===== src/rtl/cla_pkg.sv =====
// rtl/cla_pkg.sv - shared types and defaults for the pipelined CLA adder/subtractor
package cla_pkg;

  typedef enum logic [1:0] {
    OP_ADD  = 2'd0,
    OP_SUB  = 2'd1,
    OP_ADDC = 2'd2,
    OP_SUBB = 2'd3
  } op_e;

  localparam int CLA_GROUP = 4;

endpackage


===== src/rtl/cla_group.sv =====
// rtl/cla_group.sv - GROUP-bit lookahead slice: sum, group propagate/generate, carry into MSB
module cla_group #(
  parameter int GROUP = 4
) (
  input  logic [GROUP-1:0] a,
  input  logic [GROUP-1:0] b,
  input  logic             cin,
  output logic [GROUP-1:0] sum,
  output logic             pg,
  output logic             gg,
  output logic             c_msb
);

  logic [GROUP-1:0] p;
  logic [GROUP-1:0] g;
  logic [GROUP-1:0] c;

  assign p = a ^ b;
  assign g = a & b;

  // c[i] is the carry into bit i; the loop unrolls to per-bit lookahead terms
  always_comb begin
    c[0] = cin;
    for (int i = 1; i < GROUP; i++) begin
      c[i] = g[i-1] | (p[i-1] & c[i-1]);
    end
  end

  always_comb begin
    gg = 1'b0;
    for (int i = 0; i < GROUP; i++) begin
      gg = g[i] | (p[i] & gg);
    end
  end

  assign pg    = &p;
  assign sum   = p ^ c;
  assign c_msb = c[GROUP-1];

endmodule


===== src/rtl/cla_addsub_pipe.sv =====
// rtl/cla_addsub_pipe.sv - 2-stage pipelined two-level CLA add/sub with saturation and flags
module cla_addsub_pipe
  import cla_pkg::*;
#(
  parameter int WIDTH = 16,
  parameter int GROUP = CLA_GROUP
) (
  input  logic             clk,
  input  logic             rst_n,
  input  logic             in_valid,
  output logic             in_ready,
  input  logic [WIDTH-1:0] in_a,
  input  logic [WIDTH-1:0] in_b,
  input  logic [1:0]       in_op,
  input  logic             in_cin,
  input  logic             in_sat,
  output logic             out_valid,
  input  logic             out_ready,
  output logic [WIDTH-1:0] out_sum,
  output logic             out_cout,
  output logic             out_ovfl,
  output logic             out_zero,
  output logic             out_neg
);

  localparam int NG = WIDTH / GROUP;

  if ((WIDTH % GROUP) != 0 || WIDTH < 2 * GROUP) begin : g_param_check
    $error("cla_addsub_pipe: WIDTH must be a multiple of GROUP and at least 2*GROUP");
  end

  op_e              op;
  logic [WIDTH-1:0] b_eff;
  logic             c0_in;
  logic [NG-1:0]    pg_in, gg_in;
  logic [WIDTH-1:0] s1_sum_unused;
  logic [NG-1:0]    s1_cmsb_unused;

  logic             s1_valid, s1_c0, s1_sat;
  logic [WIDTH-1:0] s1_a, s1_b;
  logic [NG-1:0]    s1_pg, s1_gg;
  logic             s1_adv, s2_adv;

  assign op    = op_e'(in_op);
  assign b_eff = (op == OP_SUB || op == OP_SUBB) ? ~in_b : in_b;

  always_comb begin
    case (op)
      OP_ADD:  c0_in = 1'b0;
      OP_SUB:  c0_in = 1'b1;
      OP_ADDC: c0_in = in_cin;
      default: c0_in = ~in_cin;
    endcase
  end

  for (genvar k = 0; k < NG; k++) begin : g_s1
    cla_group #(.GROUP(GROUP)) u_pg (
      .a     (in_a[k*GROUP +: GROUP]),
      .b     (b_eff[k*GROUP +: GROUP]),
      .cin   (1'b0),
      .sum   (s1_sum_unused[k*GROUP +: GROUP]),
      .pg    (pg_in[k]),
      .gg    (gg_in[k]),
      .c_msb (s1_cmsb_unused[k])
    );
  end

  assign s2_adv   = !out_valid | out_ready;
  assign s1_adv   = !s1_valid | s2_adv;
  assign in_ready = s1_adv;

  always_ff @(posedge clk or negedge rst_n) begin
    if (!rst_n) begin
      s1_valid <= 1'b0;
      s1_a     <= '0;
      s1_b     <= '0;
      s1_c0    <= 1'b0;
      s1_sat   <= 1'b0;
      s1_pg    <= '0;
      s1_gg    <= '0;
    end else if (s1_adv) begin
      s1_valid <= in_valid;
      if (in_valid) begin
        s1_a   <= in_a;
        s1_b   <= b_eff;
        s1_c0  <= c0_in;
        s1_sat <= in_sat;
        s1_pg  <= pg_in;
        s1_gg  <= gg_in;
      end
    end
  end

  logic [NG:0]      gc;
  logic [WIDTH-1:0] raw_sum, sat_val, fin_sum;
  logic [NG-1:0]    grp_cmsb;
  logic [NG-1:0]    s2_pg_unused, s2_gg_unused;
  logic             unused_cmsb;
  logic             cout, ovfl;

  // Second lookahead level: every group carry depends only on registered P/G and c0
  always_comb begin
    gc[0] = s1_c0;
    for (int k = 0; k < NG; k++) begin
      gc[k+1] = s1_gg[k] | (s1_pg[k] & gc[k]);
    end
  end

  for (genvar k = 0; k < NG; k++) begin : g_s2
    cla_group #(.GROUP(GROUP)) u_sum (
      .a     (s1_a[k*GROUP +: GROUP]),
      .b     (s1_b[k*GROUP +: GROUP]),
      .cin   (gc[k]),
      .sum   (raw_sum[k*GROUP +: GROUP]),
      .pg    (s2_pg_unused[k]),
      .gg    (s2_gg_unused[k]),
      .c_msb (grp_cmsb[k])
    );
  end

  assign unused_cmsb = ^grp_cmsb[NG-2:0];
  assign cout        = gc[NG];
  assign ovfl        = grp_cmsb[NG-1] ^ cout;
  assign sat_val     = s1_a[WIDTH-1] ? {1'b1, {(WIDTH-1){1'b0}}} : {1'b0, {(WIDTH-1){1'b1}}};
  assign fin_sum     = (s1_sat && ovfl) ? sat_val : raw_sum;

  always_ff @(posedge clk or negedge rst_n) begin
    if (!rst_n) begin
      out_valid <= 1'b0;
      out_sum   <= '0;
      out_cout  <= 1'b0;
      out_ovfl  <= 1'b0;
      out_zero  <= 1'b0;
      out_neg   <= 1'b0;
    end else if (s2_adv) begin
      out_valid <= s1_valid;
      if (s1_valid) begin
        out_sum  <= fin_sum;
        out_cout <= cout;
        out_ovfl <= ovfl;
        out_zero <= (fin_sum == '0);
        out_neg  <= fin_sum[WIDTH-1];
      end
    end
  end

endmodule


===== config.mk =====
export PLATFORM = asap7
export DESIGN_NAME = cla_addsub_pipe
export DESIGN_NICKNAME = d
export VERILOG_FILES = /design/src/rtl/cla_pkg.sv /design/src/rtl/cla_group.sv /design/src/rtl/cla_addsub_pipe.sv
export SDC_FILE = /design/constraint.sdc
export NUM_CORES = 1
export LEC_CHECK = 0
export BUFFER_PORTS_ARGS = -buffer_cell BUFx2_ASAP7_75t_R
export CORE_MARGIN = 2
export CORE_UTILIZATION = 55
export CORNER = TC
export DETAILED_ROUTE_END_ITERATION = 7
export PLACE_DENSITY = 0.89
export RECOVER_POWER = 25
export SETUP_SLACK_MARGIN = 5.0
export SYNTH_ARGS = -nofsm -noshare
export SYNTH_HDL_FRONTEND = slang
export SYNTH_SLANG_ARGS = --single-unit

===== constraint.sdc =====
# times in ps, capacitances in fF
create_clock -name clk -period 500 [get_ports clk]
set_input_delay 100 -clock clk [delete_from_list [all_inputs] [get_ports clk]]
set_output_delay 100 -clock clk [all_outputs]
set_load 10 [all_outputs]

# == Word-level counts from Yosys, hierarchy flattened ==
# Cells that the tools add are included.
# op_classes
muxes,4
bitwise_logic,81
n_reduce_logical,12
n_eq_ne,3
# ops
operator,count
2-to-1 mux 16 bit,3
bitwise XOR 4 bit,12
bitwise OR 1 bit,30
AND 1 bit,28
AND 4 bit,4
logical NOT 16 bit,1
NOT 16 bit,1
AND reduction 4 bit,4
AND 3 bit,4
"== test 2 bit, second input constant",2
AND reduction 2 bit,2
case mux 1 bit (3 select lines),1
"== test 2 x 1 -> 1 bit, second input constant",1
logical NOT 1 bit,2
logical NOT 2 bit,1
logical AND 1 bit,1
logical OR 1 bit,1
NOT 1 bit,1
bitwise XOR 1 bit,1
# word_totals
inputBits,40
reg_bits,64
wordCells,113
output_inout_bits,22

# == Longest topological paths before layout ==
# Gate-level depths: netlist of the first run.
# depth
ltp_word,16
ltp_mapped,14
mapped_depth_nobuf,12

# == By module ==
# A second synthesis of the first run with hierarchy kept.
# unflattened
hier_cells,490
hier_area_um2,66.295
# modules_own_cells
module,instances,cells_each,area_per_inst_um2
cla_addsub_pipe,1,314,46.233
cla_group,8,22,2.508

# == Worst setup path after synthesis of the first run ==
# Ideal clock, no wire load.
# synth_path
path_kind,register to register
startpoint,register s1_c0
endpoint,register out_sum[10]
arrival_ps,445.7
path_buffers,2
setup_slack_ps,35.3
period_less_slack_ps,464.7
t_required_ps,481.0
stages_incl_launch_ff,15
cell_sequence,DFFASRHQNx1 OA211x2 OAI21x1 FAx1 INVx1 FAx1 INVx1 FAx1 NOR2x1 AND3x1 OR3x1 BUFx2 OAI21x1 BUFx6f AO31x2
# synth_between
elab_chain_cells,15
elab_cells_between_ends,22
classes_between,1 x mux; 20 x bitwise; 1 x reduce/logical
# synth_lines
element,line,rtl
"start, declared",cla_addsub_pipe.sv:39,"logic s1_valid, s1_c0, s1_sat;"
"start signal, assigned",cla_addsub_pipe.sv:86,s1_c0 <= c0_in;
AND 1 bit *,cla_addsub_pipe.sv:105,gc[k+1] = s1_gg[k] | (s1_pg[k] & gc[k]);
bitwise OR 1 bit *,cla_addsub_pipe.sv:105,
AND 1 bit *,cla_addsub_pipe.sv:105,
bitwise OR 1 bit *,cla_addsub_pipe.sv:105,
AND 1 bit,cla_addsub_pipe.sv:105,
bitwise OR 1 bit,cla_addsub_pipe.sv:105,
AND 1 bit,cla_group.sv:25,c[i] = g[i-1] | (p[i-1] & c[i-1]);
bitwise OR 1 bit,cla_group.sv:25,
AND 1 bit,cla_group.sv:25,
bitwise OR 1 bit,cla_group.sv:25,
AND 1 bit,cla_group.sv:25,
bitwise OR 1 bit,cla_group.sv:25,
bitwise XOR 1 bit,cla_addsub_pipe.sv:123,assign ovfl = grp_cmsb[NG-1] ^ cout;
logical AND 1 bit,cla_addsub_pipe.sv:125,assign fin_sum = (s1_sat && ovfl) ? sat_val : raw_sum;
2-to-1 mux 16 bit *,cla_addsub_pipe.sv:125,
"end signal, assigned",cla_addsub_pipe.sv:138,out_sum <= fin_sum;
"end, declared",cla_addsub_pipe.sv:19,"output logic [WIDTH-1:0] out_sum,"
# Every way passes the cells marked *; elsewhere a longest branch is shown, timed or not.
# A chain may end at the register's enable or synchronous reset.

# == Final worst setup path of the first run ==
# layout_path
startpoint,register s1_gg[0]
endpoint,register out_sum[12]
# layout_between
elab_chain_cells,14
elab_cells_between_ends,17
classes_between,1 x mux; 15 x bitwise; 1 x reduce/logical
# layout_lines
element,line,rtl
"start, declared",cla_addsub_pipe.sv:41,"logic [NG-1:0] s1_pg, s1_gg;"
"start signal, assigned",cla_addsub_pipe.sv:89,s1_gg <= gg_in;
bitwise OR 1 bit *,cla_addsub_pipe.sv:105,
AND 1 bit *,cla_addsub_pipe.sv:105,
bitwise OR 1 bit *,cla_addsub_pipe.sv:105,
AND 1 bit *,cla_addsub_pipe.sv:105,
bitwise OR 1 bit *,cla_addsub_pipe.sv:105,
AND 1 bit,cla_group.sv:25,
bitwise OR 1 bit,cla_group.sv:25,
AND 1 bit,cla_group.sv:25,
bitwise OR 1 bit,cla_group.sv:25,
AND 1 bit,cla_group.sv:25,
bitwise OR 1 bit,cla_group.sv:25,
bitwise XOR 1 bit,cla_addsub_pipe.sv:123,
logical AND 1 bit,cla_addsub_pipe.sv:125,
2-to-1 mux 16 bit *,cla_addsub_pipe.sv:125,
# Marked as above.

==> results of run 1 <==
final cells by class:
type | instances | area, sq um | share of cell area
Sequential cell | 63 | 23.9 | 0.337
Tap cell | 76 | 2.22 | 0.0312
Multi-Input combinational cell | 255 | 31.2 | 0.439
Clock buffer | 15 | 1.56 | 0.0220
Timing Repair Buffer | 71 | 5.38 | 0.0758
Inverter | 89 | 3.89 | 0.0549
Clock inverter | 1 | 0.0875 | 0.00123
Tie cell | 63 | 2.76 | 0.0388
where the power goes:
part / switching, mW / internal, mW
logic: 0.211 / 0.140
registers: 0.0157 / 0.176
clock network: 0.0521 / 0.0527
sequential cells by signal, indices dropped and copies added, names as in the netlist:
name,flops
out_ovfl,1
s1_valid,1
s1_a,16
out_cout,1
s1_gg,4
out_sum,16
out_zero,1
s1_c0,1
s1_sat,1
out_valid,1
s1_pg,4
s1_b,16
synth_stat cells (11+ instances only):
library cell	n	share of area
AND2x2	19	0.027
AND3x1	16	0.023
AO21x1	38	0.055
AO221x1	16	0.038
AO31x2	17	0.065
BUFx2	22	0.026
DFFASRHQNx1	63	0.39
FAx1	12	0.040
INVx1	89	0.064
NAND2x1	14	0.020
NOR2x1	11	0.016
OA21x2	24	0.040
OR3x1	19	0.027
XOR2x2	20	0.053
kinds of logic (layout without fill, tap and decap cells):
family | count (synthesis) | in the layout
AND/OR/NAND/NOR | 95 | 95
adder cells (fa/ha/maj) | 12 | 12
buffers and inverters | 113 | 176
flip-flops | 63 | 63
other | 1 | 63
AO/OA/AOI/OAI | 123 | 123
XOR/XNOR | 25 | 25
metal layers:
| layer | GRT usage | up-vias | part of all wire |
|---|---|---|---|
| M5 | 0.0247 | 0 | 0.036 |
| M6 | 0 | 0 | 0 |
| M4 | 0.0255 | 40 | 0.12 |
| M7 | 0 | - | 0 |
| M1 | - | 1600 | - |
| M3 | 0.144 | 298 | 0.50 |
| M2 | 0.144 | 2326 | 0.34 |
how the worst max path moves through the flow:
stage / endpoint / startpoint / cells after the start / slack, ps
2_1_floorplan: out_sum[10]$_DFFE_PN0P_ / s1_c0$_DFFE_PN0P_ / 14 / 35
3_3_place_gp: out_sum[12]$_DFFE_PN0P_ / s1_gg[0]$_DFFE_PN0P_ / 13 / 57
3_5_place_dp: out_sum[8]$_DFFE_PN0P_ / s1_gg[0]$_DFFE_PN0P_ / 13 / 43
4_1_cts: out_sum[12]$_DFFE_PN0P_ / s1_gg[0]$_DFFE_PN0P_ / 13 / 36
5_1_grt: out_sum[12]$_DFFE_PN0P_ / s1_gg[0]$_DFFE_PN0P_ / 13 / 17
6_report: out_sum[12]$_DFFE_PN0P_ / s1_gg[0]$_DFFE_PN0P_ / 13 / 34
critical path, stage by stage, from the launching register on:
cell	delay [ps]
DFFASRHQNx1	76
OA211x2	51
OAI21x1	23
FAx1	23
INVx1	18
FAx1	19
INVx1	18
FAx1	23
BUFx3	30
OR4x1	41
OAI21x1	34
BUFx3	41
OR3x1	25
AO31x2	22
==> impl_metrics.env, run 1 <==
export IMPL_finalHoldWorstSlack_ps=46.6
export IMPL_p_total_uw=647
export IMPL_initial_core_util=0.569
export IMPL_ant_nets=0
export IMPL_whs_path_depth=2
export IMPL_cts_resized=0
export IMPL_hp_start="out_ready"
export IMPL_cts_buffers=9
export IMPL_grt_use_total=0.0694
export IMPL_overflow=0
export IMPL_post_cts_setup_buffers=0
export IMPL_post_drt_wl_per_cell_um=1.87
export IMPL_yosys_area_share_simple=0.141
export IMPL_die_area_sq_um=211
export IMPL_fin_nets=604
export IMPL_cts_root_buf="BUFx2"
export IMPL_utilization=0.663
export IMPL_grt_max_degree=47
export IMPL_worstRegToRegCells=13
export IMPL_ir_drop_v=0.00520
export IMPL_die_h_um=14.5
export IMPL_layout_commonest_cell="INVx1"
export IMPL_holdBufCountCts=0
export IMPL_drive_gt1_frac=0.336
export IMPL_status="finished, final reports clean"
export IMPL_tightest_slew_ps=200
export IMPL_setup_viol=0
export IMPL_dpl_instance_area_sq_um=69.3
export IMPL_yosys_warnings=1
export IMPL_whs_endpoint="out_valid$_DFFE_PN0P_"
export IMPL_maxSlewViolCount=0
export IMPL_post_dp_hpwl_um=968
export IMPL_m2Wirelength_um=401
export IMPL_drt_first_pass_iters=4
export IMPL_worstSetupStartpointType="flop"
export IMPL_wl_m3_um=597
export IMPL_nFillCells=536
export IMPL_reg2reg_to="out_sum[12]$_DFFE_PN0P_"
export IMPL_rsz0062_at_grt="no"
export IMPL_die_w_um=14.5
export IMPL_cts_buffer_depth=2
export IMPL_crit_type="reg -> reg"
export IMPL_worst_path_max_fanout=14
export IMPL_cts_tree="built"
export IMPL_synthAdderAreaFrac=0.0402
export IMPL_grt_pass1_wl_um=1940
export IMPL_routed_wl_m4_um=143
export IMPL_clock_sinks=63
export IMPL_path_clk_slew_ps=31
export IMPL_period_share=0.933
export IMPL_port_buffers=61
export IMPL_drt_initial_drc_count=137
export IMPL_synth_cells=432
export IMPL_gp_congestion=0.592
export IMPL_dp_cells=617
export IMPL_fmax_ghz=2.14
export IMPL_synth_yosys_seq_area_share=0.392
export IMPL_syn_area_per_cell_sq_um=0.141
export IMPL_r2r_start="s1_gg[0]$_DFFE_PN0P_"
export IMPL_viasPerCell=6.74
export IMPL_fin_crit_ps=466
export IMPL_wirelength_um=1190
export IMPL_p_leak_nw=42.6
export IMPL_worstPathRequired_ps=544
export IMPL_async_reset_ff_frac=1.00
export IMPL_syn2layout_area_growth_pct=16.5
export IMPL_postLayoutSetupSlackWorst_ps=33.7
export IMPL_drv_cap=0
export IMPL_fin_skew_ps=6.11
export IMPL_post_place_ws_ps=43.3
export IMPL_synth_comb_area_leader="compound AO/OA/AOI/OAI gates"
export IMPL_h_tree_depth=3
export IMPL_hold_violations=0
export IMPL_ys_ff_latch=63
export IMPL_most_common_layout_cells="89 x INVx1, 72 x BUFx2, 63 x DFFASRHQNx1, 63 x TIEHIx1, 38 x AO21x1"
export IMPL_cp_arrival_ps=510
export IMPL_ff2ff_setup_slack_ps=34
export IMPL_rows=38
export IMPL_slew_headroom=0.375
export IMPL_final_cell_count_no_fill=633
export IMPL_end_kind="flop"
export IMPL_clkLatencyLatePin_ps=63
export IMPL_synth_compound_area_frac=0.265
export IMPL_grt_pass1_vias=3996
export IMPL_num_antenna_cells=0
export IMPL_fin_area_sq_um=70.9
export IMPL_vias=4264
export IMPL_boundaryPins=62
export IMPL_drc=0
export IMPL_synth_area_sq_um=60.9
export IMPL_fp_coreArea_sq_um=107
export IMPL_tns_ps=0
export IMPL_p_per_area_mw_per_mm2=9130
export IMPL_synth_xor_area_frac=0.0659
export IMPL_synth_main_ff_cell="DFFASRHQNx1"
export IMPL_ys_types=32
export IMPL_hp_class="in -> reg"
Note: power is estimated with default switching activity, not from simulation.
==> run 2, diff against run 1 <==
--- a/config.mk
+++ b/config.mk
@@ -5,12 +5,14 @@
 export SDC_FILE = /design/constraint.sdc
 export NUM_CORES = 1
 export LEC_CHECK = 0
+export ABC_AREA = 1
 export BUFFER_PORTS_ARGS = -buffer_cell BUFx2_ASAP7_75t_R
 export CORE_MARGIN = 2
 export CORE_UTILIZATION = 55
 export CORNER = TC
 export DETAILED_ROUTE_END_ITERATION = 7
-export PLACE_DENSITY = 0.89
+export MAX_ROUTING_LAYER = M5
+export PLACE_DENSITY = 0.9
 export RECOVER_POWER = 25
 export SETUP_SLACK_MARGIN = 5.0
 export SYNTH_ARGS = -nofsm -noshare
==> run 2 against run 1 <==
Net effect: via count is 18% lower; highest routed layer unchanged; worst setup slack better by 27 ps; utilization is 2.2 points higher; clock power is 10% lower; die area is 8.9% lower; largest cell class unchanged; maximum frequency is 6.2% higher.
==> impl_metrics.env, run 2 <==
export IMPL_post_drt_wl_per_cell_um=1.77
export IMPL_rsz0062_at_grt="no"
export IMPL_p_clk_frac=0.154
export IMPL_wirelength_um=1000
export IMPL_vias=3512
export IMPL_viasPerCell=6.20
export IMPL_fin_skew_ps=6.85
export IMPL_grt_max_degree=49
export IMPL_synth_main_ff_cell="DFFASRHQNx1"
export IMPL_syn_area_per_cell_sq_um=0.146
export IMPL_utilization=0.685
export IMPL_cts_tree="built"
export IMPL_h_tree_depth=3
export IMPL_status="finished, final reports clean"
export IMPL_setup_viol=0
export IMPL_ff2ff_setup_slack_ps=61
export IMPL_fin_nets=543
export IMPL_grt_use_total=0.0856
export IMPL_die_h_um=13.9
export IMPL_endpoint="out_sum[15]$_DFFE_PN0P_"
export IMPL_initial_core_util=0.579
export IMPL_synth_area_sq_um=53.5
export IMPL_synth_most_common_cell="INVx1"
export IMPL_wl_m3_um=488
export IMPL_synth_cells=367
export IMPL_final_cell_count_no_fill=566
export IMPL_overflow=0
export IMPL_yosysTopAreaCell="DFFASRHQNx1"
export IMPL_ys_types=34
export IMPL_switching_share=0.464
export IMPL_worstPathRequired_ps=544
export IMPL_cp_arrival_ps=483
export IMPL_multi_input_area_sq_um=25.2
export IMPL_post_cts_setup_buffers=0
export IMPL_fin_area_sq_um=63.3
export IMPL_drive_gt1_frac=0.252
export IMPL_hold_violations=0
export IMPL_holdBufCountCts=0
export IMPL_async_reset_ff_frac=1.00
export IMPL_path_clk_slew_ps=32
export IMPL_synth_top_area_share=0.447
export IMPL_yosys_warnings=1
export IMPL_ant_nets=0
export IMPL_period_share=0.878
export IMPL_drv_cap=0
export IMPL_synth_commonest_cells="68 x INVx1, 63 x DFFASRHQNx1, 53 x AO21x1"
export IMPL_routed_wl_m4_um=122
export IMPL_r2r_start="s1_c0$_DFFE_PN0P_"
export IMPL_reg2reg_to="out_sum[15]$_DFFE_PN0P_"
export IMPL_fp_coreArea_sq_um=92.4
export IMPL_layout_commonest_cell="BUFx2"
export IMPL_gp_congestion=0.609
export IMPL_nFillCells=461
export IMPL_worstRegToRegCells=12
export IMPL_maxSlewViolCount=0
export IMPL_die_w_um=13.9
export IMPL_cts_resized=0
export IMPL_dp_cells=550
export IMPL_worst_path_max_fanout=19
export IMPL_die_area_sq_um=192
export IMPL_cp_startpoint="s1_c0$_DFFE_PN0P_"
export IMPL_num_antenna_cells=0
export IMPL_ir_drop_v=0.00417
export IMPL_rows=35
export IMPL_port_buffers=61
export IMPL_p_per_area_mw_per_mm2=9720
export IMPL_p_leak_nw=36.2
export IMPL_seq_power_share=0.333
export IMPL_boundaryPins=62
export IMPL_reg_top3="out_sum: 16 flops, s1_a: 16 flops, s1_b: 16 flops"
export IMPL_grt_pass1_wl_um=1680
export IMPL_tightest_slew_ps=221
export IMPL_slew_headroom=0.310
export IMPL_p_int_uw=330
export IMPL_clkLatencyLatePin_ps=63
export IMPL_drt_initial_drc_count=77
export IMPL_synth_yosys_seq_area_share=0.447
export IMPL_fmax_ghz=2.28
export IMPL_p_sw_uw=285
export IMPL_cts_root_buf="BUFx2"
export IMPL_post_dp_hpwl_um=817
export IMPL_worstSetupStartpointType="flop"
export IMPL_dpl_instance_area_sq_um=61.8
export IMPL_fin_crit_ps=439
export IMPL_most_common_layout_cells="73 x BUFx2, 68 x INVx1, 63 x DFFASRHQNx1, 63 x TIEHIx1, 53 x AO21x1"
export IMPL_drt_first_pass_iters=4
export IMPL_cts_buffers=9
export IMPL_crit_type="reg -> reg"
export IMPL_m2Wirelength_um=339
export IMPL_drc=0
export IMPL_syn2layout_area_growth_pct=18.3
export IMPL_hp_class="in -> reg"
export IMPL_p_comb_frac=0.514
export IMPL_end_kind="flop"
export IMPL_ys_ff_latch=63
export IMPL_seq_area_sq_um=23.9
export IMPL_tns_ps=0
export IMPL_synth_area_leaders="DFFASRHQNx1 45%, AO21x1 8.7%, NOR2x1 7.7%, XOR2x2 7.5%, INVx1 5.6%"
export IMPL_clock_sinks=63
export IMPL_cts_buffer_depth=2
export IMPL_grt_pass1_vias=3465
run 2: layout make-up:
type / count / share of cell area
sequential: 63 / 0.378
multi-input combinational: 218 / 0.398
clock inverter: 2 / 0.00230
inverter: 70 / 0.0489
tap: 70 / 0.0323
timing repair buffer: 66 / 0.0772
tie: 63 / 0.0436
clock buffer: 14 / 0.0203
run 2: power groups by stage:
stage / combinational, mW / clock (mW) / sequential [mW]
final: 0.316 / 0.0945 / 0.204
after global routing: 0.332 / 0.0992 / 0.207
after CTS: 0.318 / 0.0947 / 0.204
after detailed placement: 0.317 / 0 / 0.208
after global placement: 0.314 / 0 / 0.207
after floorplan: 0.269 / 0 / 0.204
run 2: how the worst min path moves through the flow:
| stage | slack (ps) | cells after the start | from | end |
|---|---|---|---|---|
| after floorplan | 55 | 1 | s1_pg[1]$_DFFE_PN0P_ | s1_pg[1]$_DFFE_PN0P_ |
| after global placement | 56 | 1 | s1_pg[1]$_DFFE_PN0P_ | s1_pg[1]$_DFFE_PN0P_ |
| after detailed placement | 58 | 1 | s1_pg[1]$_DFFE_PN0P_ | s1_pg[1]$_DFFE_PN0P_ |
| after CTS | 43 | 2 | out_ready | out_valid$_DFFE_PN0P_ |
| after global routing | 39 | 2 | out_ready | out_valid$_DFFE_PN0P_ |
| final | 45 | 2 | out_ready | out_valid$_DFFE_PN0P_ |
run 2: cell families after synthesis:
| group | synth area share |
|---|---|
| compound gates | 0.221 |
| buf+inv | 0.0818 |
| other cells | 0.000818 |
| flops | 0.447 |
| xor+xnor | 0.0810 |
| simple gates | 0.123 |
| fa+ha+maj | 0.0458 |
run 2: metrics by stage:
stage	worst slack [ps]	total power [mW]	hold WS [ps]
2_1_floorplan	95.4	0.473	54.7
3_3_place_gp	77.9	0.521	56.5
3_5_place_dp	68.6	0.525	58.3
4_1_cts	60.4	0.617	43.1
5_1_grt	37.2	0.638	38.5
6_report	61.0	0.615	45.0
run 2: critical path, stage by stage, from the launching register on:
cell and delay, ps:
DFFASRHQNx1 79, OAI21x1 23, AOI21x1 20, OAI21x1 18, FAx1 26, INVx1 18
FAx1 23, INVx1 17, FAx1 40, XOR2x2 59, NAND3x2 27, AND2x4 42
AO22x2 27
run 2: routing by layer:
metal,track usage,share of wire,up-vias
M3,0.125,0.49,230
M1,-,-,1333
M7,-,0,-
M5,0.0239,0.052,0
M2,0.144,0.34,1912
M6,-,0,0
M4,0.0303,0.12,37
